$ cat config.mk
export PLATFORM = asap7
export DESIGN_NAME = ped_signal_ctrl
export DESIGN_NICKNAME = d
export VERILOG_FILES = /design/src/rtl/ped_signal_ctrl.sv
export SDC_FILE = /design/constraint.sdc
export NUM_CORES = 1
export LEC_CHECK = 0
export ABC_CLOCK_PERIOD_IN_PS = 840
export BUFFER_PORTS_ARGS = -buffer_cell BUFx2_ASAP7_75t_R
export CAP_MARGIN = 20
export CORE_UTILIZATION = 63
export CORNER = WC
export DETAILED_ROUTE_END_ITERATION = 10
export PLACE_DENSITY = 0.86
export SKIP_CTS_REPAIR_TIMING = 1
export SYNTH_ARGS = -nofsm -noshare
export SYNTH_HDL_FRONTEND = slang
export SYNTH_SLANG_ARGS = --single-unit
$ cat constraint.sdc
# times in ps, capacitances in fF
create_clock -name clk -period 840 [get_ports clk]
set_input_delay 168 -clock clk [delete_from_list [all_inputs] [get_ports clk]]
set_output_delay 168 -clock clk [all_outputs]
set_load 2 [all_outputs]
$ cat src/rtl/ped_signal_ctrl.sv
// ped_signal_ctrl
// Pedestrian WALK / DON'T WALK controller that follows the vehicle head of
// traffic_light. WALK is granted on a clean red edge, then a flashing
// clearance phase with a countdown follows. The grant is dropped
// immediately if the vehicle head stops showing a clean red.
//
// Configuration macro: PED_REQ_EN
//   defined   - a debounced, latched push-button request is needed for WALK.
//   undefined - every clean red edge grants WALK, btn is ignored and
//               req_pending is tied low.

module ped_signal_ctrl #(
    parameter int WALK_CYCLES  = 8,   // 1..255
    parameter int CLEAR_CYCLES = 6,   // 1..15
    parameter int FLASH_DIV    = 2,   // 1..15
    parameter int DEBOUNCE     = 3    // 1..15
) (
    input  logic       clk,
    input  logic       rst,
    input  logic       btn,
    input  logic       red,
    input  logic       yellow,
    input  logic       green,
    output logic       walk,
    output logic       dont_walk,
    output logic [3:0] countdown,
    output logic       req_pending
);

    typedef enum logic [1:0] {
        IDLE  = 2'd0,
        WALK  = 2'd1,
        CLEAR = 2'd2
    } state_t;

    state_t     state;
    logic       red_q;
    logic       red_ok;
    logic       red_edge;
    logic       req_ok;
    logic       grant;
    logic [7:0] walk_cnt;
    logic [3:0] flash_cnt;
    logic       flash;

    // Only red with the other two lamps dark counts as red; all-off is not red.
    assign red_ok   = red & ~yellow & ~green;
    assign red_edge = red_ok & ~red_q;
    assign grant    = (state == IDLE) && red_edge && req_ok;

    // Previous red lamp for edge detection; resets high so a red that is
    // already lit when reset releases never grants WALK.
    always_ff @(posedge clk) begin
        // NOTE: reset is synchronous, so it lives inside the clocked block and
        // only takes effect on a rising edge.
        if (rst) begin
            red_q <= 1'b1;
        end else begin
            // NOTE: sequential state uses non-blocking assignments so every
            // register samples values from before the edge.
            red_q <= red;
        end
    end

    // Main phase FSM with registered lamp and countdown outputs.
    always_ff @(posedge clk) begin
        if (rst) begin
            state     <= IDLE;
            walk      <= 1'b0;
            dont_walk <= 1'b1;
            countdown <= 4'd0;
            walk_cnt  <= 8'd0;
            flash_cnt <= 4'd0;
            flash     <= 1'b0;
        end else begin
            case (state)
                IDLE: begin
                    if (grant) begin
                        state     <= WALK;
                        walk      <= 1'b1;
                        dont_walk <= 1'b0;
                        walk_cnt  <= 8'(WALK_CYCLES - 1);
                    end
                end

                WALK: begin
                    if (!red_ok) begin
                        // Vehicle head left clean red: abort straight to IDLE.
                        state     <= IDLE;
                        walk      <= 1'b0;
                        dont_walk <= 1'b1;
                        countdown <= 4'd0;
                    end else if (walk_cnt == 8'd0) begin
                        state     <= CLEAR;
                        walk      <= 1'b0;
                        dont_walk <= 1'b1;
                        countdown <= 4'(CLEAR_CYCLES);
                        flash     <= 1'b1;
                        flash_cnt <= 4'(FLASH_DIV - 1);
                    end else begin
                        walk_cnt <= walk_cnt - 8'd1;
                    end
                end

                CLEAR: begin
                    if (!red_ok || countdown == 4'd1) begin
                        // Either an abort or the last clearance cycle.
                        state     <= IDLE;
                        walk      <= 1'b0;
                        dont_walk <= 1'b1;
                        countdown <= 4'd0;
                        flash     <= 1'b0;
                        flash_cnt <= 4'd0;
                    end else begin
                        countdown <= countdown - 4'd1;
                        if (flash_cnt == 4'd0) begin
                            flash     <= ~flash;
                            dont_walk <= ~flash;
                            flash_cnt <= 4'(FLASH_DIV - 1);
                        end else begin
                            flash_cnt <= flash_cnt - 4'd1;
                        end
                    end
                end

                default: begin
                    state     <= IDLE;
                    walk      <= 1'b0;
                    dont_walk <= 1'b1;
                    countdown <= 4'd0;
                end
            endcase
        end
    end

`ifdef PED_REQ_EN
    logic [3:0] deb_cnt;
    logic       press_done;

    // A press completes on the sample that brings the count up to DEBOUNCE;
    // the count then saturates so a long hold sets the request only once.
    assign press_done = btn && (state != WALK) && (deb_cnt == 4'(DEBOUNCE - 1));
    assign req_ok     = req_pending;

    // Button debounce and request latch; the grant consumes the request.
    always_ff @(posedge clk) begin
        if (rst) begin
            deb_cnt     <= 4'd0;
            req_pending <= 1'b0;
        end else begin
            if (state == WALK || !btn) begin
                deb_cnt <= 4'd0;
            end else if (deb_cnt != 4'(DEBOUNCE)) begin
                deb_cnt <= deb_cnt + 4'd1;
            end

            if (grant) begin
                req_pending <= 1'b0;
            end else if (press_done) begin
                req_pending <= 1'b1;
            end
        end
    end
`else
    logic unused_btn;

    // Without requests every clean red edge grants and the button is unused.
    assign req_ok      = 1'b1;
    assign req_pending = 1'b0;
    assign unused_btn  = btn;
`endif

endmodule

$ cat asap7_excerpts/config.mk
# From asap7/config.mk (excerpt)
# The design's config.mk overrides what is set with ?=.
export DONT_USE_CELLS          = *x1p*_ASAP7* *xp*_ASAP7*
export DONT_USE_CELLS          += SDF* ICG*
export IO_PLACER_H             ?= M4
export IO_PLACER_V             ?= M5
export MIN_ROUTING_LAYER       ?= M2
export MIN_CLK_ROUTING_LAYER   ?= M4
export MAX_ROUTING_LAYER       ?= M7
$ cat asap7_excerpts/tech.lef
# From asap7/lef/asap7_tech_1x_201209.lef (excerpt)
LAYER M2
  TYPE ROUTING ;
  DIRECTION HORIZONTAL ;
  WIDTH 0.018 ;
  PITCH 0.045 0.036 ;
END M2
LAYER M3
  TYPE ROUTING ;
  DIRECTION VERTICAL ;
  PITCH 0.036 ;
  WIDTH 0.018 ;
END M3
LAYER M4
  TYPE ROUTING ;
  DIRECTION HORIZONTAL ;
  PITCH 0.048 ;
  WIDTH 0.024 ;
END M4
LAYER M5
  TYPE ROUTING ;
  DIRECTION VERTICAL ;
  PITCH 0.048 ;
  WIDTH 0.024 ;
END M5
LAYER M6
  TYPE ROUTING ;
  DIRECTION HORIZONTAL ;
  PITCH 0.064 ;
  WIDTH 0.032 ;
END M6
LAYER M7
  TYPE ROUTING ;
  DIRECTION VERTICAL ;
  PITCH 0.064 ;
  WIDTH 0.032 ;
  TYPE ROUTING ;
  DIRECTION VERTICAL ;
END M7
# From asap7/lef/asap7sc7p5t_28_R_1x_220121a.lef (excerpt)
SITE asap7sc7p5t
  CLASS CORE ;
  SIZE 0.054 BY 0.270 ;
END asap7sc7p5t
$ cat asap7_excerpts/setRC.tcl
# From asap7/setRC.tcl (excerpt)
# kohm/um and fF/um, for estimates until the routed wires are extracted.
set_layer_rc -layer M2 -resistance 4.62311E-02 -capacitance 1.84542E-01
set_layer_rc -layer M3 -resistance 3.63251E-02 -capacitance 1.53955E-01
set_layer_rc -layer M4 -resistance 2.03083E-02 -capacitance 1.89434E-01
set_layer_rc -layer M5 -resistance 1.93005E-02 -capacitance 1.71593E-01
set_layer_rc -layer M6 -resistance 1.18619E-02 -capacitance 1.76146E-01
set_layer_rc -layer M7 -resistance 1.25311E-02 -capacitance 1.47030E-01
set_wire_rc -signal -resistance 3.23151E-02 -capacitance 1.73323E-01
set_wire_rc -clock -resistance 5.13971E-02 -capacitance 1.44549E-01
$ cat asap7_excerpts/cells.lib
/* Parts of the Liberty data used for synthesis and timing (excerpt, values as in the source).
   Cells: for some kinds of gate, the type with the most instances after synthesis (run 1). Some
   cells of the worst setup path after synthesis (run 1) are included. Delay tables are given for
   some arcs of that path. Units and nominal conditions, the same in each file, are given once.
   Everything else is left out. */
/* asap7/lib/NLDM/asap7sc7p5t_AO_RVT_SS_nldm_211120.lib.gz */
library (asap7sc7p5t_AO_RVT_SS_nldm_211120) {
  delay_model : table_lookup;
  capacitive_load_unit (1,ff);
  leakage_power_unit : "1pW";
  time_unit : "1ps";
  voltage_unit : "1V";
  input_threshold_pct_fall : 50;
  input_threshold_pct_rise : 50;
  nom_temperature : 100;
  nom_voltage : 0.63;
  output_threshold_pct_fall : 50;
  output_threshold_pct_rise : 50;
  slew_lower_threshold_pct_fall : 10;
  slew_lower_threshold_pct_rise : 10;
  slew_upper_threshold_pct_fall : 90;
  slew_upper_threshold_pct_rise : 90;
  operating_conditions (PVT_0P63V_100C) {
    process : 1;
    temperature : 100;
    voltage : 0.63;
  }
  cell (AO21x1_ASAP7_75t_R) {
    area : 0.08748;
    leakage_power () {
      value : 1595.57;
    }
    pin (Y) {
      direction : output;
      function : "(A1 * A2) + (B)";
    }
    pin (A1) {
      direction : input;
      capacitance : 0.514506;
      rise_capacitance : 0.514506;
      fall_capacitance : 0.50706;
    }
    pin (A2) {
      direction : input;
      capacitance : 0.528252;
      rise_capacitance : 0.528014;
      fall_capacitance : 0.528252;
    }
    pin (B) {
      direction : input;
      capacitance : 0.529141;
      rise_capacitance : 0.525341;
      fall_capacitance : 0.529141;
    }
  }
}
/* asap7/lib/NLDM/asap7sc7p5t_INVBUF_RVT_SS_nldm_220122.lib.gz */
library (asap7sc7p5t_INVBUF_RVT_SS_nldm_211120) {
  lu_table_template (delay_template_7x7_x1) {
    variable_1 : input_net_transition;
    variable_2 : total_output_net_capacitance;
  }
  cell (BUFx2_ASAP7_75t_R) {
    area : 0.0729;
    pin (Y) {
      direction : output;
      function : "A";
      timing () {
        related_pin : "A";
        timing_sense : positive_unate;
        timing_type : combinational;
        cell_rise (delay_template_7x7_x1) {
          index_1 ("5, 10, 20, 40, 80, 160, 320");
          index_2 ("1.44, 2.88, 5.76, 11.52, 23.04, 46.08, 92.16");
          values ( \
            "24.4071, 29.7048, 39.3654, 58.0474, 95.0163, 168.819, 316.285", \
            "26.3042, 31.6256, 41.1868, 59.9505, 96.839, 170.67, 318.201", \
            "29.897, 35.1704, 44.8399, 63.53, 100.531, 174.337, 321.807", \
            "36.702, 41.9959, 51.6744, 70.2806, 107.291, 181.112, 328.579", \
            "46.8935, 52.3365, 62.1418, 80.8792, 117.768, 191.583, 339.081", \
            "60.9308, 66.7068, 76.5867, 95.437, 132.318, 205.994, 353.48", \
            "79.8397, 86.3696, 96.8407, 115.442, 152.355, 226.391, 373.977" \
          );
        }
      }
    }
    pin (A) {
      direction : input;
      capacitance : 0.5065;
      rise_capacitance : 0.5065;
      fall_capacitance : 0.506375;
    }
  }
  cell (INVx1_ASAP7_75t_R) {
    area : 0.04374;
    leakage_power () {
      value : 707.158;
    }
    pin (Y) {
      direction : output;
      function : "!A";
    }
    pin (A) {
      direction : input;
      capacitance : 0.578766;
      rise_capacitance : 0.578766;
      fall_capacitance : 0.578112;
    }
  }
}
/* asap7/lib/NLDM/asap7sc7p5t_SEQ_RVT_SS_nldm_220123.lib */
library (asap7sc7p5t_SEQ_RVT_SS_nldm_220123) {
  cell (DFFHQNx1_ASAP7_75t_R) {
    area : 0.2916;
    leakage_power () {
      value : 3148.24;
    }
    pin (QN) {
      direction : output;
      function : "IQN";
    }
    pin (CLK) {
      direction : input;
      capacitance : 0.446638;
      rise_capacitance : 0.446567;
      fall_capacitance : 0.446638;
    }
    pin (D) {
      direction : input;
      capacitance : 0.524726;
      rise_capacitance : 0.524726;
      fall_capacitance : 0.518657;
    }
    ff (IQN,IQNN) {
      clocked_on : "CLK";
      next_state : "!D";
    }
  }
}
/* asap7/lib/NLDM/asap7sc7p5t_SIMPLE_RVT_SS_nldm_211120.lib.gz */
library (asap7sc7p5t_SIMPLE_RVT_SS_nldm_211120) {
  lu_table_template (delay_template_7x7_x1) {
    variable_1 : input_net_transition;
    variable_2 : total_output_net_capacitance;
  }
  cell (OR4x1_ASAP7_75t_R) {
    area : 0.10206;
    pin (Y) {
      direction : output;
      function : "(A) + (B) + (C) + (D)";
      timing () {
        related_pin : "C";
        timing_sense : positive_unate;
        timing_type : combinational;
        cell_fall (delay_template_7x7_x1) {
          index_1 ("5, 10, 20, 40, 80, 160, 320");
          index_2 ("0.72, 1.44, 2.88, 5.76, 11.52, 23.04, 46.08");
          values ( \
            "55.8305, 62.1563, 72.2673, 88.9718, 118.536, 174.891, 286.385", \
            "56.8317, 63.1459, 73.2411, 89.9646, 119.531, 175.885, 287.384", \
            "58.7006, 65.0076, 75.1061, 91.827, 121.428, 177.756, 289.253", \
            "62.1578, 68.4598, 78.5703, 95.2756, 124.853, 181.19, 292.716", \
            "68.5641, 74.97, 85.1382, 101.969, 131.607, 187.915, 299.43", \
            "77.4539, 84.1589, 94.863, 112.248, 142.525, 199.155, 310.546", \
            "92.0786, 99.2649, 110.555, 128.498, 159.276, 216.44, 328.729" \
          );
        }
      }
    }
    pin (A) {
      direction : input;
      capacitance : 0.553988;
      rise_capacitance : 0.553988;
      fall_capacitance : 0.55117;
    }
    pin (B) {
      direction : input;
      capacitance : 0.50988;
      rise_capacitance : 0.503481;
      fall_capacitance : 0.50988;
    }
    pin (C) {
      direction : input;
      capacitance : 0.505853;
      rise_capacitance : 0.497947;
      fall_capacitance : 0.505853;
    }
    pin (D) {
      direction : input;
      capacitance : 0.524946;
      rise_capacitance : 0.515291;
      fall_capacitance : 0.524946;
    }
  }
}
## The excerpt's cells in the synthesized netlist (run 1)

Cells by type:

| library cell | count | total area (µm²) |
|---|---|---|
| DFFHQNx1 | 21 | 6.124 |
| INVx1 | 18 | 0.787 |
| AO21x1 | 13 | 1.137 |
| BUFx2 | 6 | 0.437 |
| OR4x1 | 4 | 0.408 |
| types not in the excerpt (24) | 88 | 9.652 |
| all cells | 150 | 18.546 |

## Worst setup path after synthesis (run 1), arc by arc

OpenSTA, ideal clock, no wires.

| launch | value |
|---|---|
| path kind | input to register |
| arrival at the input port | 168.0 ps |

Arc by arc:

| library cell | pins | edge in and out | slew at the input (ps) | load (fF) | arc delay (ps) |
|---|---|---|---|---|---|
| INVx1 | A -> Y | rise -> fall | 0.0 | 0.98 | 7.5 |
| OR3x1 | A -> Y | fall -> fall | 11.8 | 4.40 | 64.2 |
| OR4x1 | C -> Y | fall -> fall | 54.1 | 3.84 | 86.4 |
| NAND2x1 | A -> Y | fall -> rise | 53.4 | 0.48 | 28.2 |
| OA211x2 | A2 -> Y | rise -> rise | 28.2 | 0.51 | 39.9 |
| BUFx2 | A -> Y | rise -> rise | 16.6 | 0.52 | 25.3 |

| end of the path | value |
|---|---|
| arrival | 419.5 ps |
| required time | 812.4 ps |
| path slack | 392.9 ps |

==> flow_metrics.py, run 1 <==
metrics = {
    "layout": {
        "drive_gt1_share_pct": 26.0,
        "final_common_cell": "DFFHQNx1",
        "area_growth_pct": 5.97,
        "nets": 161,
        "diodes": 0,
        "fin_cells": 192,
        "layout_common_cells": "21 x DFFHQNx1, 18 x INVx1, 14 x BUFx2, 13 x AO21x1, 10 x NAND2x1",
    },
    "sta": {
        "rsz0062_at_grt": "false",
        "period_share_pct": 55.8,
        "slew_headroom_pct": 54.4,
        "hold_violations": 0,
        "setup_violations": 0,
        "clock.fmax_mhz": 2130,
        "setup_tns_ps": 0,
        "tightest_slew_ps": 146,
        "clock-skew-final_ps": 6.96,
        "slew_viol_final": 0,
        "fin_crit_ps": 469,
    },
    "clock_tree": {
        "cts_tree": "done",
        "clkSinkCount": 21,
        "h-tree-depth": 1,
        "worstSkewPairLatency_ps": 69,
        "clk_pin_slew_ps": 51,
        "numCtsBuffers": 3,
        "cts_buffer_depth": 2,
        "cts_root_buf": "BUFx2",
    },
    "logic_synthesis": {
        "synth_nets": 156,
        "synthesis.area_sq_um": 18.5,
        "yosysUniqueCellTypes": 29,
        "yosys.area.top_type": "DFFHQNx1",
        "seq_area_frac_synth_pct": 33.0,
        "synth_comb_area_leader": "simple AND/OR/NAND/NOR gates",
        "ys_warn_count": 1,
        "synth_compound_area_share_pct": 25.4,
        "synth_seq_cells": 21,
        "synth.area.top_cells": "DFFHQNx1 33%, AO21x1 6.1%, NAND2x1 4.7%",
        "synth_xor_area_share_pct": 0,
        "synthAdderAreaFrac_pct": 0,
        "syn_avg_cell_area_sq_um": 0.124,
        "netlist.area_leader.share_pct": 33.0,
        "synth_cells": 150,
        "synth_simple_gate_area_share_pct": 31.3,
    },
    "floorplanning": {
        "core_area_sq_um": 27.4,
        "dieArea_sq_um": 55.1,
        "fp.dieH_um": 7.43,
        "num_rows": 19,
        "ioPinCount": 13,
        "die_x_um": 7.43,
        "start_util_pct": 67.6,
    },
    "route": {
        "avgViaCountPerCell": 6.93,
        "wl_per_cell_um": 1.55,
        "dr.first_iter.drc_count": 33,
        "num_vias": 1331,
        "final_antenna_net_count": 0,
        "drc_errors": 0,
        "first_pass_iters": 4,
        "routed_wl_um": 298,
    },
    "pwr": {
        "finalPower_mw": 0.0399,
        "ir_worst_vdd_mv": 1.19,
        "power.leakage_nw": 254,
        "power_density_nw_per_um2": 2030,
    },
    "placed_design": {
        "place.gp.congestion": 0.488,
        "port_buffers": 10,
        "dp_hpwl_um": 229,
        "placed_cells": 188,
    },
    "global_route": {
        "grt_pass1_vias": 1212,
        "grt_max_degree": 16,
        "grt_usage_pct": 6.89,
        "grt_pass1_wl_um": 520,
        "overflow": 0,
    },
    "critical_path": {
        "cp.arrival_ps": 515,
        "crit_fanout": 12,
        "cp-start-kind": "register",
        "r2r_start": "state[1]",
        "worst-setup-path-type": "reg2reg",
        "end_kind": "register",
        "cp_data_required_time_ps": 886,
        "startpoint": "state[1]",
    },
    "run_status": {
        "status": "complete, no violations",
    },
    "min_path": {
        "hp-start": "flash_cnt[3]",
        "holdCritPathClass": "reg2reg",
    },
    "job": {
        "maxCapViolCount": 0,
    },
}
layer usage:
metal	track usage (%)	up-vias	wire, um
M1	-	534	-
M2	16.4	686	110
M3	13.5	101	145
M4	1.59	10	35
M5	1.92	0	6
M6	0	0	0
M7	0	-	0
cell families (layout without fill, tap and decap cells):
logic type	count (synthesis)	after routing
other cells	1	1
simple gates	58	58
compound gates	41	41
buf+inv	29	33
flops	21	21
report_power, final:
group          internal [mW]  leakage, nW  total [mW]  switching [mW]
registers             0.0238         54.7      0.0245        0.000639
clock network        0.00378         3.77      0.0104         0.00664
logic                0.00218          196     0.00501         0.00263
metrics by stage:
step / util, % / hold WS (ps) / worst slack [ps] / area (sq um)
detailed placement: 70.6 / 80.8 / 347 / 19.4
global route: 71.7 / 86.5 / 353 / 19.7
floorplan: - / 76.4 / 393 / 18.5
global placement: 70.6 / 80.3 / 349 / 19.4
CTS: 71.7 / 81.9 / 370 / 19.7
finish: 71.7 / 81.6 / 371 / 19.7
cells in the mapped netlist:
| cell type | count |
|---|---|
| AND5x1 | 3 |
| OR4x1 | 4 |
| NOR2x1 | 4 |
| BUFx2 | 6 |
| NAND3x1 | 2 |
| BUFx5 | 1 |
| OA211x2 | 5 |
| AOI221x1 | 1 |
| AOI21x1 | 5 |
| TIELOx1 | 1 |
| INVx2 | 1 |
| OR3x1 | 8 |
| AND2x2 | 7 |
| AOI211x1 | 4 |
| DFFHQNx1 | 21 |
| NAND2x1 | 10 |
| OR5x1 | 1 |
| INVx1 | 18 |
| BUFx6f | 2 |
| AO221x1 | 3 |
| BUFx8 | 1 |
| NOR3x1 | 2 |
| OR2x2 | 5 |
| AND3x1 | 7 |
| AND5x2 | 1 |
| AND4x1 | 4 |
| AO21x1 | 13 |
| OAI21x1 | 3 |
| OA21x2 | 7 |
flip-flops by register name, summed over array words and instances (netlist names):
name,flops
countdown,4
dont_walk,1
flash,1
flash_cnt,4
red_q,1
state,1
walk,1
walk_cnt,8
final timing paths:
check                      end  slack, ps  depth (start not counted)
hold reg to reg   flash_cnt[3]         82                          1
setup / recovery   walk_cnt[4]        371                          5
hold / removal    flash_cnt[3]         82                          1
setup reg to reg   walk_cnt[4]        371                          5
critical path, stage by stage (launching register included):
cell	delay (ps)
DFFHQNx1	146
INVx1	47
OR5x1	97
OR2x2	59
OR4x1	72
AOI211x1	25
final cells by class:
class,instances,area (sq um)
Clock buffer,4,0.292
Sequential cell,21,6.12
Tie cell,1,0.0437
Fill cell,145,7.77
Tap cell,38,1.11
Multi-Input combinational cell,99,10.5
Timing Repair Buffer,10,0.729
Inverter,19,0.846
(Power assumes the default switching activity.)
==> inputs of run 2 (changes only) <==
--- a/config.mk
+++ b/config.mk
@@ -5,13 +5,13 @@
 export SDC_FILE = /design/constraint.sdc
 export NUM_CORES = 1
 export LEC_CHECK = 0
-export ABC_CLOCK_PERIOD_IN_PS = 840
+export ABC_CLOCK_PERIOD_IN_PS = 470
 export BUFFER_PORTS_ARGS = -buffer_cell BUFx2_ASAP7_75t_R
 export CAP_MARGIN = 20
-export CORE_UTILIZATION = 63
+export CORE_UTILIZATION = 58
 export CORNER = WC
 export DETAILED_ROUTE_END_ITERATION = 10
-export PLACE_DENSITY = 0.86
+export PLACE_DENSITY = 0.81
 export SKIP_CTS_REPAIR_TIMING = 1
 export SYNTH_ARGS = -nofsm -noshare
 export SYNTH_HDL_FRONTEND = slang
==> constraint.sdc (replaced) <==
# times in ps, capacitances in fF
create_clock -name clk -period 470 [get_ports clk]
set_input_delay 94 -clock clk [delete_from_list [all_inputs] [get_ports clk]]
set_output_delay 94 -clock clk [all_outputs]
set_load 2 [all_outputs]
==> flow_metrics.py, run 2 (synthesis gave the netlist of run 1 again) <==
metrics = {
    "route": {
        "first_pass_iters": 2,
        "routed_wl_um": 311,
        "wl_per_cell_um": 1.59,
        "dr.first_iter.drc_count": 25,
        "avgViaCountPerCell": 6.70,
        "drc_errors": 0,
        "final_antenna_net_count": 0,
        "num_vias": 1314,
    },
    "placed_design": {
        "dp_hpwl_um": 234,
        "port_buffers": 10,
        "dpl-instance-area_sq_um": 19.6,
        "place.gp.congestion": 0.477,
    },
    "global_route": {
        "grt_pass1_vias": 1256,
        "grt_usage_pct": 6.90,
        "grt_pass1_wl_um": 536,
        "grtUsagem4_pct": 2.05,
        "grt_max_degree": 16,
        "grt.busiest_layer": "M2",
        "overflow": 0,
        "use_m3_pct": 14.1,
        "use_m2_pct": 15.3,
    },
    "critical_path": {
        "critPathMostFrequentCell": "OR3x1",
        "worstPathBufferInverterCount": 1,
        "end_kind": "register",
        "critical_path.top_delay_family": "simple AND/OR/NAND/NOR gates",
        "cp-start-kind": "register",
        "cp_data_required_time_ps": 518,
        "worst-setup-path-type": "reg2reg",
        "max_stage_delay_ps": 129,
        "cp.arrival_ps": 478,
        "path_cells": "INVx2, OR3x1, OR3x1, OR4x1, OAI21x1",
        "crit_fanout": 10,
        "cpMaxStageDelayCell": "DFFHQNx1",
    },
    "layout": {
        "area_growth_pct": 7.78,
        "fillCellCount": 173,
        "final_common_cell": "DFFHQNx1",
        "largest_register_ffs": 8,
        "layout_common_cells": "21 x DFFHQNx1, 18 x INVx1, 15 x BUFx2, 13 x AO21x1, 10 x NAND2x1",
        "drive_gt1_share_pct": 26.9,
        "diodes": 0,
        "top_regs": "walk_cnt x8, countdown x4, flash_cnt x4",
        "nets": 163,
        "design_area_sq_um": 20.0,
        "regMostFlops": "walk_cnt",
    },
    "clock_tree": {
        "numCtsBuffers": 3,
        "h-tree-depth": 1,
        "cts_buffer_depth": 2,
        "cts_root_buf": "BUFx2",
        "worstSkewPairLatency_ps": 70,
        "cts_tree": "done",
        "clk_pin_slew_ps": 55,
        "clkSinkCount": 21,
    },
    "pwr": {
        "power.leakage_nw": 260,
        "power_density_nw_per_um2": 3850,
        "ir_worst_vdd_mv": 2.69,
    },
    "sta": {
        "clock.fmax_mhz": 2330,
        "setup_tns_ps": 0,
        "clock-skew-final_ps": 7.23,
        "slew_viol_final": 0,
        "tightest_slew_ps": 117,
        "period_share_pct": 91.3,
        "setup_violations": 0,
        "hold_violations": 0,
        "slew_headroom_pct": 63.4,
        "rsz0062_at_grt": "false",
        "fin_crit_ps": 429,
    },
    "floorplanning": {
        "dieArea_sq_um": 58.6,
        "die_x_um": 7.65,
        "core_area_sq_um": 30.3,
        "ioPinCount": 13,
        "num_rows": 20,
        "fp.dieH_um": 7.65,
        "start_util_pct": 61.2,
    },
    "min_path": {
        "holdCritPathClass": "in2reg",
    },
    "run_status": {
        "status": "complete, no violations",
    },
    "job": {
        "maxCapViolCount": 0,
    },
}
## run 2: routing by layer
metal	routed length [um]	part of all wire [%]	vias up
M3	155	50	58
M1	-	-	538
M5	6	1.9	0
M4	24	7.7	10
M2	124	40	708
M7	0	0	-
M6	0	0	0
## run 2: path summary, 6_finish.rpt
| kind | cells after the start | from | slack [ps] | to |
|---|---|---|---|---|
| worst max-delay path | 5 | walk | 41 | flash_cnt[1] |
| worst min-delay path | 2 | red | 59 | red_q |
| worst max register to register | 5 | walk | 41 | flash_cnt[1] |
| worst min register to register | 1 | flash_cnt[3] | 80 | flash_cnt[3] |
## run 2: cell type report
type / count / area, sq um / area share, %
multi-input combinational: 99 / 10.5 / 52.6
sequential: 21 / 6.12 / 30.6
tap: 40 / 1.17 / 5.84
timing repair buffer: 12 / 0.875 / 4.38
inverter: 19 / 0.846 / 4.23
clock buffer: 4 / 0.423 / 2.12
tie: 1 / 0.0437 / 0.219
## run 2: metrics by stage
step	hold slack [ps]	worst slack (ps)	utilization (%)	cells	total power, mW
6_report	58.6	40.8	65.9	196	0.0770
5_1_grt	53.4	26.4	65.9	196	0.0794
4_1_cts	56.9	44.5	65.9	196	0.0776
3_5_place_dp	81.5	51.4	64.5	192	0.0544
3_3_place_gp	80.5	54.1	64.5	192	0.0543
2_1_floorplan	76.4	68.2	-	150	0.0532
## run 2: power breakdown
part / switching (mW) / total (mW) / internal, mW / leakage [nW]
sequential: 0.000897 / 0.0435 / 0.0425 / 54.7
clock: 0.0122 / 0.0243 / 0.0121 / 7.07
combinational: 0.00500 / 0.00919 / 0.00398 / 199
total: 0.0181 / 0.0770 / 0.0586 / 260
==> inputs of run 3 (changes only) <==
--- a/config.mk
+++ b/config.mk
@@ -11,7 +11,7 @@
 export CORE_UTILIZATION = 58
 export CORNER = WC
 export DETAILED_ROUTE_END_ITERATION = 10
-export PLACE_DENSITY = 0.81
+export PLACE_DENSITY = 0.8
 export SKIP_CTS_REPAIR_TIMING = 1
 export SYNTH_ARGS = -nofsm -noshare
 export SYNTH_HDL_FRONTEND = slang
==> flow_metrics.py, run 3 (synthesis gave the netlist of run 1 again) <==
metrics = {
    "sta": {
        "clock-skew-final_ps": 6.87,
        "tightest_slew_ps": 114,
        "clock.fmax_mhz": 2350,
        "whs_ps": 57.6,
        "slew_viol_final": 0,
        "setup_tns_ps": 0,
        "setup_violations": 0,
        "slew_headroom_pct": 64.3,
        "hold_violations": 0,
        "rsz0062_at_grt": "false",
        "fin_crit_ps": 425,
        "period_share_pct": 90.5,
    },
    "route": {
        "avgViaCountPerCell": 6.83,
        "routed_wl_um": 335,
        "drc_errors": 0,
        "first_pass_iters": 6,
        "dr.first_iter.drc_count": 22,
        "wl_per_cell_um": 1.71,
        "final_antenna_net_count": 0,
        "num_vias": 1338,
    },
    "critical_path": {
        "cp.arrival_ps": 473,
        "cpMaxStageDelayCell": "DFFHQNx1",
        "worst-setup-path-type": "reg2reg",
        "startpoint": "walk",
        "critical_path.top_delay_family": "simple AND/OR/NAND/NOR gates",
        "cp_data_required_time_ps": 518,
        "path_cells": "INVx2, OR3x1, OR3x1, OR4x1, OAI21x1",
        "crit_fanout": 10,
        "worstPathBufferInverterCount": 1,
        "end_kind": "register",
        "r2r_start": "walk",
        "cp-start-kind": "register",
        "max_stage_delay_ps": 126,
        "critPathMostFrequentCell": "OR3x1",
    },
    "global_route": {
        "grt_usage_pct": 7.25,
        "overflow": 0,
        "grt_pass1_vias": 1250,
        "grt_pass1_wl_um": 552,
        "grt_max_degree": 16,
    },
    "floorplanning": {
        "ioPinCount": 13,
        "start_util_pct": 61.2,
        "die_x_um": 7.65,
        "dieArea_sq_um": 58.6,
        "num_rows": 20,
        "fp.dieH_um": 7.65,
        "core_area_sq_um": 30.3,
    },
    "layout": {
        "layout_common_cells": "21 x DFFHQNx1, 18 x INVx1, 16 x BUFx2, 13 x AO21x1, 10 x NAND2x1",
        "diodes": 0,
        "final_common_cell": "DFFHQNx1",
        "area_growth_pct": 7.07,
        "top_regs": "walk_cnt x8, countdown x4, flash_cnt x4",
        "regMostFlops": "walk_cnt",
        "multi_input_area_sq_um": 10.5,
        "regArea_sq_um": 6.12,
        "fillCellCount": 160,
        "drive_gt1_share_pct": 26.9,
        "fin_cells": 196,
        "post-route-util_pct": 65.5,
        "nets": 163,
        "largest_register_ffs": 8,
    },
    "pwr": {
        "finalPower_mw": 0.0717,
        "power_density_nw_per_um2": 3610,
        "ir_worst_vdd_mv": 2.42,
        "power.leakage_nw": 257,
    },
    "clock_tree": {
        "h-tree-depth": 1,
        "clkSinkCount": 21,
        "clk_pin_slew_ps": 55,
        "cts_buffer_depth": 2,
        "cts_root_buf": "BUFx2",
        "worstSkewPairLatency_ps": 69,
        "cts_tree": "done",
        "numCtsBuffers": 3,
    },
    "min_path": {
        "holdCritPathClass": "in2reg",
        "hp-start": "red",
    },
    "placed_design": {
        "place.gp.congestion": 0.471,
        "placed_cells": 192,
        "port_buffers": 10,
        "dp_hpwl_um": 249,
    },
    "run_status": {
        "status": "complete, no violations",
    },
    "job": {
        "maxCapViolCount": 0,
    },
}
[run 3: metal layers]
metal	wire length, um	vias to the layer above	GRT usage, %
M5	7	0	2.09
M1	-	538	-
M7	0	-	0
M3	169	67	14.8
M4	34	11	1.84
M6	0	0	0
M2	123	722	16.4
[run 3: layout make-up]
class                           count  area share (%)
Sequential cell                    21            30.8
Clock buffer                        4            1.47
Tie cell                            1           0.220
Multi-Input combinational cell     99            52.9
Timing Repair Buffer               12            4.41
Inverter                           19            4.26
Tap cell                           40            5.87
[run 3: metrics by stage]
| stage | cell area [sq um] | setup WS, ps |
|---|---|---|
| after global placement | 19.6 | 53.1 |
| after global routing | 19.9 | 31.3 |
| after detailed placement | 19.6 | 48.2 |
| after floorplan | 18.5 | 68.2 |
| final | 19.9 | 44.8 |
| after CTS | 19.9 | 47.0 |
[run 3: power breakdown]
| group | switching, mW | internal, mW |
|---|---|---|
| Sequential | 0.000901 | 0.0425 |
| Clock | 0.0121 | 0.00676 |
| Combinational | 0.00512 | 0.00398 |
| Total | 0.0182 | 0.0532 |
[run 3: final timing paths]
kind                                      to  slack, ps  cells past startpoint
worst max-delay path            flash_cnt[1]         45                      5
worst min-delay path                   red_q         58                      2
worst max register to register  flash_cnt[1]         45                      5
worst min register to register  flash_cnt[3]         83                      1
